File: config.mk
export PLATFORM = asap7
export DESIGN_NAME = regfile_write_arbiter
export DESIGN_NICKNAME = d
export VERILOG_FILES = /design/src/rtl/regfile_write_arbiter.sv
export SDC_FILE = /design/constraint.sdc
export NUM_CORES = 1
export LEC_CHECK = 0
export BUFFER_PORTS_ARGS = -buffer_cell BUFx2_ASAP7_75t_R
export CORE_MARGIN = 1.5
export CORE_UTILIZATION = 47
export CORNER = TC
export CTS_CLUSTER_SIZE = 20
export DETAILED_ROUTE_END_ITERATION = 16
export PLACE_DENSITY = 0.79
export SLEW_MARGIN = 5
export SYNTH_ARGS = -nofsm -noshare
export SYNTH_HDL_FRONTEND = slang
export SYNTH_SLANG_ARGS = --single-unit
File: constraint.sdc
# times in ps, capacitances in fF
create_clock -name clk -period 280 [get_ports clk]
set_clock_uncertainty 20 [all_clocks]
set_input_delay 56 -clock clk [delete_from_list [all_inputs] [get_ports clk]]
set_output_delay 56 -clock clk [all_outputs]
set_load 1 [all_outputs]
File: src/rtl/regfile_write_arbiter.sv
// Round-robin arbiter sharing the register-file write port between the ALU and load writeback paths.
// Port outputs are registered; writes aimed at register 0 are accepted but never enabled.
module regfile_write_arbiter #(
   parameter int CNT_W = 16
) (
   input  logic             clk,
   input  logic             reset,
   input  logic             hold,
   input  logic             req0_valid,
   input  logic [4:0]       req0_addr,
   input  logic [31:0]      req0_data,
   output logic             req0_ready,
   input  logic             req1_valid,
   input  logic [4:0]       req1_addr,
   input  logic [31:0]      req1_data,
   output logic             req1_ready,
   output logic             we3,
   output logic [4:0]       a3,
   output logic [31:0]      wd3,
   output logic             prio,
   output logic [CNT_W-1:0] grant_cnt0,
   output logic [CNT_W-1:0] grant_cnt1
);

   localparam logic [CNT_W-1:0] CNT_MAX = {CNT_W{1'b1}};
   localparam logic [CNT_W-1:0] CNT_ONE = {{(CNT_W-1){1'b0}}, 1'b1};

   logic             grant0_s;
   logic             grant1_s;
   logic             we3_r;
   logic [4:0]       a3_r;
   logic [31:0]      wd3_r;
   logic             prio_r;
   logic [CNT_W-1:0] cnt0_r;
   logic [CNT_W-1:0] cnt1_r;

   // Saturating increment so debug counters stick at their maximum instead of wrapping.
   function automatic logic [CNT_W-1:0] sat_inc(input logic [CNT_W-1:0] val);
      if (val == CNT_MAX) begin
         sat_inc = val;
      end else begin
         sat_inc = val + CNT_ONE;
      end
   endfunction

   // Grant selection: single requester wins outright, a tie goes to the prio owner.
   always_comb begin
      grant0_s = 1'b0;
      grant1_s = 1'b0;
      if (reset || hold) begin
         grant0_s = 1'b0;
         grant1_s = 1'b0;
      end else if (req0_valid && req1_valid) begin
         grant0_s = ~prio_r;
         grant1_s = prio_r;
      end else if (req0_valid) begin
         grant0_s = 1'b1;
      end else if (req1_valid) begin
         grant1_s = 1'b1;
      end else begin
         grant0_s = 1'b0;
         grant1_s = 1'b0;
      end
   end

   // Write-port register, round-robin pointer and grant counters.
   always_ff @(posedge clk or posedge reset) begin
      if (reset) begin
         we3_r  <= 1'b0;
         a3_r   <= 5'd0;
         wd3_r  <= 32'd0;
         prio_r <= 1'b0;
         cnt0_r <= {CNT_W{1'b0}};
         cnt1_r <= {CNT_W{1'b0}};
      end else if (grant0_s) begin
         we3_r  <= (req0_addr != 5'd0);
         a3_r   <= req0_addr;
         wd3_r  <= req0_data;
         prio_r <= 1'b1;
         cnt0_r <= sat_inc(cnt0_r);
      end else if (grant1_s) begin
         we3_r  <= (req1_addr != 5'd0);
         a3_r   <= req1_addr;
         wd3_r  <= req1_data;
         prio_r <= 1'b0;
         cnt1_r <= sat_inc(cnt1_r);
      end else begin
         we3_r  <= 1'b0;
      end
   end

   assign req0_ready = grant0_s;
   assign req1_ready = grant1_s;
   assign we3        = we3_r;
   assign a3         = a3_r;
   assign wd3        = wd3_r;
   assign prio       = prio_r;
   assign grant_cnt0 = cnt0_r;
   assign grant_cnt1 = cnt1_r;

endmodule

### After elaboration in Yosys (flattened, before gate mapping)

Cells that the tools add are included.

* flip-flop bits (word level): 71
* word-level logic and storage cells: 36

* add/sub/neg operators: 2
* equality and inequality tests: 2
* mux-type cells: 15
* bitwise operators: 4
* reductions and logical operators: 7

Operator list (count)
* $mux 32: 2
* $add 16x1->16 const B: 2
* $eq 16x16->1 const B: 2
* $mux 1: 11
* $mux 5: 2
* $reduce_bool 5->1: 2
* $not 1->1: 4
* $reduce_and 3->1: 1
* $reduce_and 2->1: 1
* $reduce_bool 2->1: 1
* $logic_and 1x1->1: 1
* $logic_or 1x1->1: 1

### Logic depth before layout (Yosys ltp)

Gate-level depths: netlist of run 1.

* depth after elaboration: 6
* mapped depth: 7

### Worst setup path before layout of run 1

Ideal clock, no wire load.

* path kind: register -> register
* start point: register cnt1_r[1], in the netlist grant_cnt1[1]
* end point: register cnt1_r[13], in the netlist grant_cnt1[13]
* data arrival time: 277.1 ps
* required time: 235.1 ps
* path slack: -42.1 ps
* stages on the path, launching flop included: 6
* path buffers: 0
* path through: DFFASRHQNx1 > OR3x2 > OR4x1 > OR4x2 > OR4x1 > XNOR2x1

* cells in the longest elaborated chain, start to end: 3
* elaborated cells between the ends (all ways): 4

RTL lines
* start, declared: line 35 `logic [CNT_W-1:0] cnt1_r;`
* start signal, assigned: line 74 `cnt1_r <= {CNT_W{1'b0}};`
* start signal, assigned: line 86 `cnt1_r <= sat_inc(cnt1_r);`
* branches (longest 3 deep; another with $add 16x1->16)

Several ways; the timed one is not identified.
A chain may end at the register's enable or synchronous reset.

### Worst setup path after layout of run 1

* start point: register prio_r, in the netlist prio
* end point: register a3_r[0], in the netlist a3[0]

* cells in the longest elaborated chain, start to end: 4
* elaborated cells between the ends (all ways): 7

RTL lines
* start, declared: line 33 `logic prio_r;`
* start signal, assigned: line 72 `prio_r <= 1'b0;`
* start signal, assigned: line 79 `prio_r <= 1'b1;`
* start signal, assigned: line 85 `prio_r <= 1'b0;`
* $not 1->1: line 54 `grant0_s = ~prio_r;`
* $mux 1: line 53 `end else if (req0_valid && req1_valid) begin`
* $mux 1: line 50 `if (reset || hold) begin`
* $mux 5 / $reduce_bool 2->1 (equally long branches)
* end signal, assigned: line 77 `a3_r <= req0_addr;`
* end signal, assigned: line 83 `a3_r <= req1_addr;`
* end, declared: line 31 `logic [4:0] a3_r;`

Several ways; a longest one is shown, not always the timed one.

==> results of run 1 <==
what timing repair did:
action                     in CTS  in global routing
hold buffers                   37                  0
setup endpoints to repair      16                 59
pin swaps                      14                 53
setup buffers                   8                 15
gates resized for setup        15                 57
cloned                          1                  5
hold endpoints to repair       37                  0
flip-flops by register name, summed over array words and instances, names as in the netlist:
signal and cells:
a3 5, grant_cnt0 16, grant_cnt1 16, prio 1, wd3 32, we3 1
power breakdown:
part | internal (mW) | switching, mW
logic | 0.318 | 0.210
registers | 0.366 | 0.0317
clock network | 0.0984 | 0.0977
total | 0.782 | 0.340
worst paths after layout:
check / from / end / slack [ps]
min reg2reg: grant_cnt0[15]$_DFFE_PP0P_ / grant_cnt0[15]$_DFFE_PP0P_ / 51
min in group clk: req0_data[5] / wd3[5]$_DFFE_PP0P_ / 11
max reg2reg: prio$_DFFE_PP0P_ / a3[0]$_DFFE_PP0P_ / -26
max in group asynchronous: reset / grant_cnt0[14]$_DFFE_PP0P_ / 174
min: reset / wd3[15]$_DFFE_PP0P_ / -7
max: prio$_DFFE_PP0P_ / a3[0]$_DFFE_PP0P_ / -26
stage by stage:
step | hold WS, ps | cells | setup TNS (ps) | instance area (sq um)
floorplan | 36.2 | 476 | -296 | 58.7
global placement | 50.2 | 743 | -922 | 75.9
detailed placement | 51.9 | 743 | -983 | 75.9
CTS | 10.2 | 804 | -254 | 81.6
global route | 5.35 | 821 | -1370 | 85.9
finish | -6.97 | 821 | -1010 | 85.9
layer usage:
layer	track usage, %	vias to the layer above
M2	20.1	2596
M3	17.0	351
M7	0	-
M1	-	1863
M6	0	0
M5	4.17	2
M4	3.31	101
layout by cell type (no fill, tap or decap):
master	Yosys	layout
BUFx6f	0	22
BUFx4	0	9
OR4x2	1	1
BUFx4f	0	1
AND2x2	80	55
BUFx3	1	56
BUFx2	15	188
AO21x1	2	2
NOR2x2	0	2
AOI21x1	2	2
OR5x1	4	4
AO22x1	1	1
NOR2x1	7	5
AO211x2	1	1
NAND2x1	3	3
INVx1	77	72
XNOR2x1	3	3
NOR3x1	1	1
TIEHIx1	1	71
OAI21x1	7	7
XNOR2x2	18	18
BUFx12f	0	5
AND2x4	0	25
OR4x1	11	11
BUFx10	0	1
AND3x1	1	1
OR3x1	53	53
OA21x2	39	39
OR3x2	1	1
BUFx8	0	1
INVx2	0	5
OR2x2	6	6
DFFASRHQNx1	71	71
synthesized netlist by cell type (4+ instances only):
cell type	instances
INVx1	77
DFFASRHQNx1	71
AND2x2	80
OA21x2	39
OR3x1	53
OAI21x1	7
NOR2x1	7
OR4x1	11
OR5x1	4
BUFx2	15
XNOR2x2	18
OR2x2	6
layout make-up:
type,instances,share of cell area (%)
Timing Repair Buffer,268,26.7
Multi-Input combinational cell,241,29.8
Inverter,77,4.00
Tie cell,71,3.61
Clock buffer,15,1.85
Sequential cell,71,31.3
Tap cell,78,2.65
worst max-delay path, stage by stage (launching register included):
cell,delay (ps)
DFFASRHQNx1,64
AND2x2,25
OR3x1,33
INVx2,13
BUFx3,19
BUFx6f,20
BUFx6f,19
BUFx12f,17
AND2x4,18
OR3x1,16
OA21x2,22
logic make-up (layout without fill, tap and decap cells):
kind of cell / after synthesis / in the layout / synth area share (%)
other: 1 / 71 / 0.0787
DFF: 71 / 71 / 48.4
AOI/OAI and AO/OA: 52 / 52 / 10.0
buffers and inverters: 93 / 360 / 8.18
and+or+nand+nor: 168 / 168 / 27.2
xor gates and xnor gates: 21 / 21 / 6.14
==> results.json, run 1 <==
{
  "status": "complete, but fails checks",
  "violations": "hold timing, setup timing",
  "multi_input_comb_area_sq_um": 25.6,
  "vdd_drop_max_mv": 7.60,
  "async_flop_share_pct": 100,
  "regArea_sq_um": 26.9,
  "area.growth.synth_to_final_pct": 54.6,
  "wirelength_microns": 1520,
  "synth.distinct_cells": 24,
  "hpwl_microns": 1080,
  "die_h_microns": 13.9,
  "yosys_warnings": 1,
  "wire_per_inst_microns": 1.85,
  "powerDensity_nw_per_um2": 13100,
  "drt_iter0_markers": 98,
  "dieArea_sq_um": 192,
  "relSlewSlack_pct": 39.6,
  "initial_core_util_pct": 48.6,
  "period_minus_slack_ps": 306,
  "cts_made_buffers": 9,
  "portBuffers": 151,
  "finalSetupViolCount": 55,
  "synth-seq-cells": 71,
  "worstPathArrival_ps": 330,
  "grt_max_degree": 72,
  "clk_latency_ps": 62,
  "path_clk_slew_ps": 22,
  "cts_tree": "built",
  "drcViolationCount": 0,
  "route.m4.wl_microns": 169,
  "max_slew.worst_pin.slew_ps": 193,
  "clockBufferDepth": 2,
  "ys.flop_type": "DFFASRHQNx1",
  "h-tree-depth": 3,
  "grt_pass1_wl_microns": 2270,
  "gp_congestion": 0.542,
  "p_leak_nw": 76.6,
  "slew_viol_final": 0,
  "num_rows": 39,
  "grt_pass1_vias": 4594,
  "clock-sinks": 71,
  "cts-root-buf": "BUFx4",
  "max_freq_ghz": 3.27,
  "cp-start-kind": "register",
  "coreArea_sq_um": 114,
  "netlist_area_sq_um": 55.6,
  "r2r_cells": 10,
  "hp-class": "in -> async",
  "nets": 818,
  "yosysTopAreaCell": "DFFASRHQNx1",
  "rsz0062_at_grt": "true",
  "hold_viol": 2,
  "cp_max_fo": 6,
  "num_io_pins": 152,
  "netlist_instances": 406,
  "synth_top_cell_area_share_pct": 48.4,
  "vias_per_cell": 5.98,
  "cap_viol_max_count": 0,
  "drive_gt1_share_pct": 58.7,
  "num_vias": 4913,
  "grt_overflow": 0,
  "finalWorstSetupSlack_ps": -25.6,
  "critical_path_class": "reg -> reg",
  "avgSynthCellArea_sq_um": 0.137,
  "timing.hold.ws_ps": -6.97,
  "critPathRequiredTime_ps": 304,
  "ant_nets": 0,
  "firstDrtPassIters": 3,
  "finalPower_mw": 1.12,
  "wl_m2_microns": 547,
  "min_period_over_period_pct": 109,
  "dp_slack_ps": -24.5,
  "ys_seq_area_share_pct": 48.4,
  "die_w_microns": 13.9,
  "wl_m3_microns": 700,
  "grt_use_total_pct": 9.02,
  "utilization_pct": 75.2,
  "fillers": 542,
  "synth_area_leaders": "DFFASRHQNx1, AND2x2, OR3x1, OA21x2, INVx1",
  "endpoint_kind": "register",
  "insertedDiodeCount": 0
}
(Power assumes the default switching activity.)
==> run 2: changes to the inputs <==
- CORE_MARGIN: 1.5 -> 2
==> results.json, run 2 (synthesis results as in run 1) <==
{
  "critPathRequiredTime_ps": 306,
  "cap_viol_max_count": 0,
  "rsz0062_at_grt": "true",
  "drcViolationCount": 0,
  "die_w_microns": 14.9,
  "wirelength_microns": 1570,
  "grt_pass1_vias": 4758,
  "initial_core_util_pct": 48.9,
  "min_period_over_period_pct": 110,
  "timing.critical_path.buf_inv": 3,
  "powerDensity_nw_per_um2": 13800,
  "largest_register_ffs": 32,
  "dp_slack_ps": -31.3,
  "max_slew.worst_pin.slew_ps": 93.0,
  "num_vias": 4881,
  "cts_tree": "built",
  "cp_cell_sequence": "AND2x2 -> OR3x2 -> INVx2 -> BUFx3 -> BUFx12f -> OAI21x1 -> OR3x1 -> XNOR2x2",
  "wire_per_inst_microns": 1.94,
  "final_common_cell": "BUFx2",
  "cts_made_buffers": 9,
  "h-tree-depth": 3,
  "cts-root-buf": "BUFx4",
  "endpoint_kind": "register",
  "grt_overflow": 0,
  "dieArea_sq_um": 221,
  "wl_m3_microns": 726,
  "stdcell_count": 811,
  "gp_congestion": 0.579,
  "worstPathArrival_ps": 333,
  "num_io_pins": 152,
  "status": "complete, but fails checks",
  "r2r-start": "prio$_DFFE_PP0P_",
  "p_leak_nw": 72.1,
  "insertedDiodeCount": 0,
  "nets": 807,
  "critical_path_class": "reg -> reg",
  "coreArea_sq_um": 114,
  "placed_cells": 741,
  "max_freq_ghz": 3.25,
  "die_h_microns": 14.9,
  "slew_viol_final": 0,
  "period_minus_slack_ps": 308,
  "ant_nets": 0,
  "crit_start": "prio$_DFFE_PP0P_",
  "vdd_drop_max_mv": 7.94,
  "critPathSlowestCell": "DFFASRHQNx1",
  "firstDrtPassIters": 3,
  "path_clk_slew_ps": 22,
  "clk_latency_ps": 62,
  "portBuffers": 151,
  "cp_max_fo": 7,
  "relSlewSlack_pct": 70.9,
  "num_rows": 39,
  "violations": "setup timing",
  "hp-class": "in -> async",
  "path_delay_family": "simple AND/OR/NAND/NOR gates",
  "layout_common_cells": "BUFx2, INVx1, AND2x2",
  "hold_viol": 0,
  "drive_gt1_share_pct": 58.4,
  "vias_per_cell": 6.02,
  "grt_pass1_wl_microns": 2440,
  "grt_use_total_pct": 8.40,
  "cp-start-kind": "register",
  "cpPeakStageDelay_ps": 62,
  "finalSetupViolCount": 51,
  "route.m4.wl_microns": 180,
  "grt_max_degree": 33,
  "finalWorstSetupSlack_ps": -27.6,
  "hpwl_microns": 1170,
  "clockBufferDepth": 2,
  "wl_m2_microns": 551,
  "area.growth.synth_to_final_pct": 51.3,
  "clock-sinks": 71,
  "drt_iter0_markers": 92,
  "top_layer": "M5"
}
## run 2: cell count changes in the layout (fill, tap and decap cells not counted), moves of 2 or more
cell | previous run | this run
AND2x2 | 55 | 72
AND2x4 | 25 | 8
BUFx6f | 22 | 11
BUFx10 | 1 | 4
BUFx2 | 188 | 186
BUFx3 | 56 | 54
## run 2: worst reg2reg max path, stage by stage, from the launching register on
cell and delay [ps]:
DFFASRHQNx1 62, AND2x2 26, OR3x2 36, INVx2 12, BUFx3 20, BUFx12f 20, OAI21x1 25, OR3x1 40
XNOR2x2 31
## run 2: final timing paths
path,slack (ps),depth (start not counted),to
min reg2reg,51,2,grant_cnt1[15]$_DFFE_PP0P_
max reg2reg,-28,8,grant_cnt1[4]$_DFFE_PP0P_
min in group clk,12,3,wd3[27]$_DFFE_PP0P_
min,10,3,wd3[4]$_DFFE_PP0P_
max in group asynchronous,148,4,wd3[28]$_DFFE_PP0P_
max,-28,8,grant_cnt1[4]$_DFFE_PP0P_
## run 2: power by group
| part | total, mW | switching (mW) | internal [mW] |
|---|---|---|---|
| Combinational | 0.515 | 0.210 | 0.304 |
| Clock | 0.247 | 0.103 | 0.144 |
| Sequential | 0.398 | 0.0319 | 0.366 |
## run 2: stage by stage
step                      util [%]  instance area, sq um  setup TNS [ps]  hold WS, ps  power, mW
after floorplan                  -                  58.7            -296         36.2      0.701
after global placement        66.6                  75.7            -875         50.0      0.883
after detailed placement      66.6                  75.7           -1017         50.6      0.892
after CTS                     72.2                  82.1            -379         7.13       1.16
after global routing          73.9                  84.1            -915         6.18       1.21
final                         73.9                  84.1            -602         9.55       1.16
## run 2: per-layer routing
layer	track usage (%)	vias up
M7	0	-
M6	0	0
M5	4.34	0
M4	3.11	99
M3	16.0	388
M2	17.9	2554
M1	-	1840
## run 2: what timing repair did
action                                  4_1_cts  5_1_grt
pin swaps                                    19       24
resized for setup                            19       27
endpoints found under the setup margin       50       66
hold buffers                                 37        0
endpoints found under the hold margin        37        0
gates cloned                                  1        1
setup buffers                                11        7
## run 2: cell type report
class / instances / area [sq um]
Tie cell: 71 / 3.11
Clock buffer: 16 / 2.16
Multi-Input combinational cell: 241 / 24.8
Timing Repair Buffer: 257 / 21.4
Tap cell: 78 / 2.27
Inverter: 77 / 3.47
Fill cell: 546 / 29.7
Sequential cell: 71 / 26.9
==> run 3: changes to the inputs <==
- BUFFER_PORTS_ARGS: -buffer_cell BUFx2_ASAP7_75t_R -> -buffer_cell BUFx4_ASAP7_75t_R
- CELL_PAD_IN_SITES_DETAIL_PLACEMENT: not set -> 0
- CELL_PAD_IN_SITES_GLOBAL_PLACEMENT: not set -> 1
- CORE_UTILIZATION: 47 -> 36
- PLACE_DENSITY: 0.79 -> not set
- PLACE_DENSITY_LB_ADDON: not set -> 0.1
==> results.json, run 3 (synthesis results as in run 1) <==
{
  "nets": 805,
  "portBuffers": 151,
  "clockBufferDepth": 2,
  "timing.critical_path.buf_inv": 3,
  "finalSetupViolCount": 56,
  "ant_nets": 0,
  "clock_power_share_pct": 18.9,
  "insertedDiodeCount": 0,
  "seq_power_share_pct": 32.4,
  "critPathSlowestCell": "DFFASRHQNx1",
  "placed_cell_area_sq_um": 80.7,
  "crit_start": "prio$_DFFE_PP0P_",
  "vias_per_cell": 5.85,
  "whs_endpoint": "wd3[25]$_DFFE_PP0P_",
  "finalWorstSetupSlack_ps": -34.2,
  "status": "complete, but fails checks",
  "num_rows": 45,
  "coreArea_sq_um": 150,
  "use_m2_pct": 15.6,
  "drcViolationCount": 0,
  "worstPathArrival_ps": 238,
  "slew_viol_final": 0,
  "path_clk_slew_ps": 24,
  "finalPower_mw": 1.23,
  "grt_max_degree": 29,
  "h-tree-depth": 3,
  "cts_made_buffers": 9,
  "max_slew.worst_pin.slew_ps": 99.6,
  "hold_viol": 0,
  "r2r_cells": 8,
  "cp_cell_sequence": "AND2x2 -> OR3x1 -> INVx2 -> BUFx6f -> BUFx6f",
  "ff2ff_setup_slack_ps": -29,
  "relSlewSlack_pct": 68.9,
  "clk_latency_ps": 63,
  "grt_pass1_vias": 4640,
  "wire_per_inst_microns": 1.97,
  "max_freq_ghz": 3.18,
  "p_leak_nw": 83.1,
  "clock-sinks": 71,
  "placed_cells": 754,
  "hp-class": "in -> reg",
  "die_w_microns": 16.4,
  "grt_pass1_wl_microns": 2420,
  "utilization_pct": 60.1,
  "cts-root-buf": "BUFx4",
  "path_delay_family": "flip-flops",
  "layout_common_cells": "BUFx4, INVx1, DFFASRHQNx1, TIEHIx1, OR3x1",
  "cap_viol_max_count": 0,
  "largest_register_ffs": 32,
  "holdCritStartpoint": "req0_data[25]",
  "drt_iter0_markers": 64,
  "powerDensity_nw_per_um2": 13600,
  "num_io_pins": 152,
  "num_vias": 4800,
  "critPathRequiredTime_ps": 204,
  "use_m4_pct": 3.15,
  "die_h_microns": 16.4,
  "rsz0062_at_grt": "true",
  "min_period_over_period_pct": 112,
  "critical_path_class": "reg -> out",
  "wirelength_microns": 1620,
  "cpPeakStageDelay_ps": 66,
  "cp_max_fo": 2,
  "p_switching_uw": 351,
  "grt_overflow": 0,
  "hpwl_microns": 1220,
  "r2r-start": "prio$_DFFE_PP0P_",
  "vdd_drop_max_mv": 3.60,
  "cts_tree": "built",
  "area.growth.synth_to_final_pct": 62.4,
  "drive_gt1_share_pct": 57.6,
  "grt_use_total_pct": 7.19,
  "initial_core_util_pct": 37.0,
  "grt-busiest-layer": "M2",
  "period_minus_slack_ps": 314,
  "rr_endpoint": "grant_cnt1[2]$_DFFE_PP0P_",
  "crit_path_frequent_cell": "BUFx6f",
  "gp_congestion": 0.548,
  "violations": "setup timing",
  "switching_share_pct": 28.6,
  "cp-start-kind": "register",
  "stdcell_count": 821,
  "p_int_uw": 878,
  "final_common_cell": "BUFx4",
  "stdcell_area_sq_um": 90.3,
  "timing.hold.ws_ps": 16.6,
  "firstDrtPassIters": 2,
  "holdPathStages": 3,
  "p_comb_share_pct": 48.6,
  "gr-usage-m3_pct": 13.7,
  "dieArea_sq_um": 270,
  "endpoint_kind": "primary output"
}
[run 3: worst min-delay path, stage by stage]
cell and delay [ps]:
BUFx2 15, BUFx4 24, OA21x2 23
[run 3: power by group through the flow]
stage                     clock network [mW]  logic, mW  registers [mW]
final                                  0.233      0.598           0.399
after global routing                   0.248      0.626           0.403
after CTS                              0.238      0.589           0.399
after detailed placement                   0      0.542           0.407
after global placement                     0      0.539           0.405
after floorplan                            0      0.282           0.419
[run 3: routing by layer]
metal | vias to the layer above | wire (microns)
M1 | 1837 | -
M7 | - | 0
M5 | 0 | 106
M3 | 283 | 732
M2 | 2585 | 617
M4 | 95 | 161
M6 | 0 | 0
[run 3: layout make-up]
type,instances,area (sq um)
sequential,71,26.9
clock buffer,15,1.92
fill,861,60.0
tie,71,3.11
inverter,77,3.43
multi-input combinational,241,25.9
timing repair buffer,255,26.3
tap,90,2.62
clock inverter,1,0.0729
[run 3: metrics by stage]
step | TNS, ps | setup WS [ps]
2_1_floorplan | -296 | -40.8
3_3_place_gp | -1067 | -22.5
3_5_place_dp | -1185 | -26.3
4_1_cts | -593 | -39.3
5_1_grt | -1348 | -46.7
6_report | -789 | -34.2
[run 3: repair_timing]
action,in CTS,in global routing
setup buffers,6,3
cloned,2,3
gates resized for setup,45,20
pin swaps,35,14
hold buffers,32,6
endpoints found under the setup margin,53,61
hold endpoints to repair,51,6
[run 3: how the worst max path moves through the flow]
stage                                  to  cells after the start  slack [ps]
6_report                       req1_ready                      5         -34
5_1_grt                        req1_ready                      5         -47
4_1_cts                        req1_ready                      5         -39
3_5_place_dp   grant_cnt1[13]$_DFFE_PP0P_                      6         -26
3_3_place_gp   grant_cnt1[13]$_DFFE_PP0P_                      6         -22
2_1_floorplan  grant_cnt1[13]$_DFFE_PP0P_                      5         -41
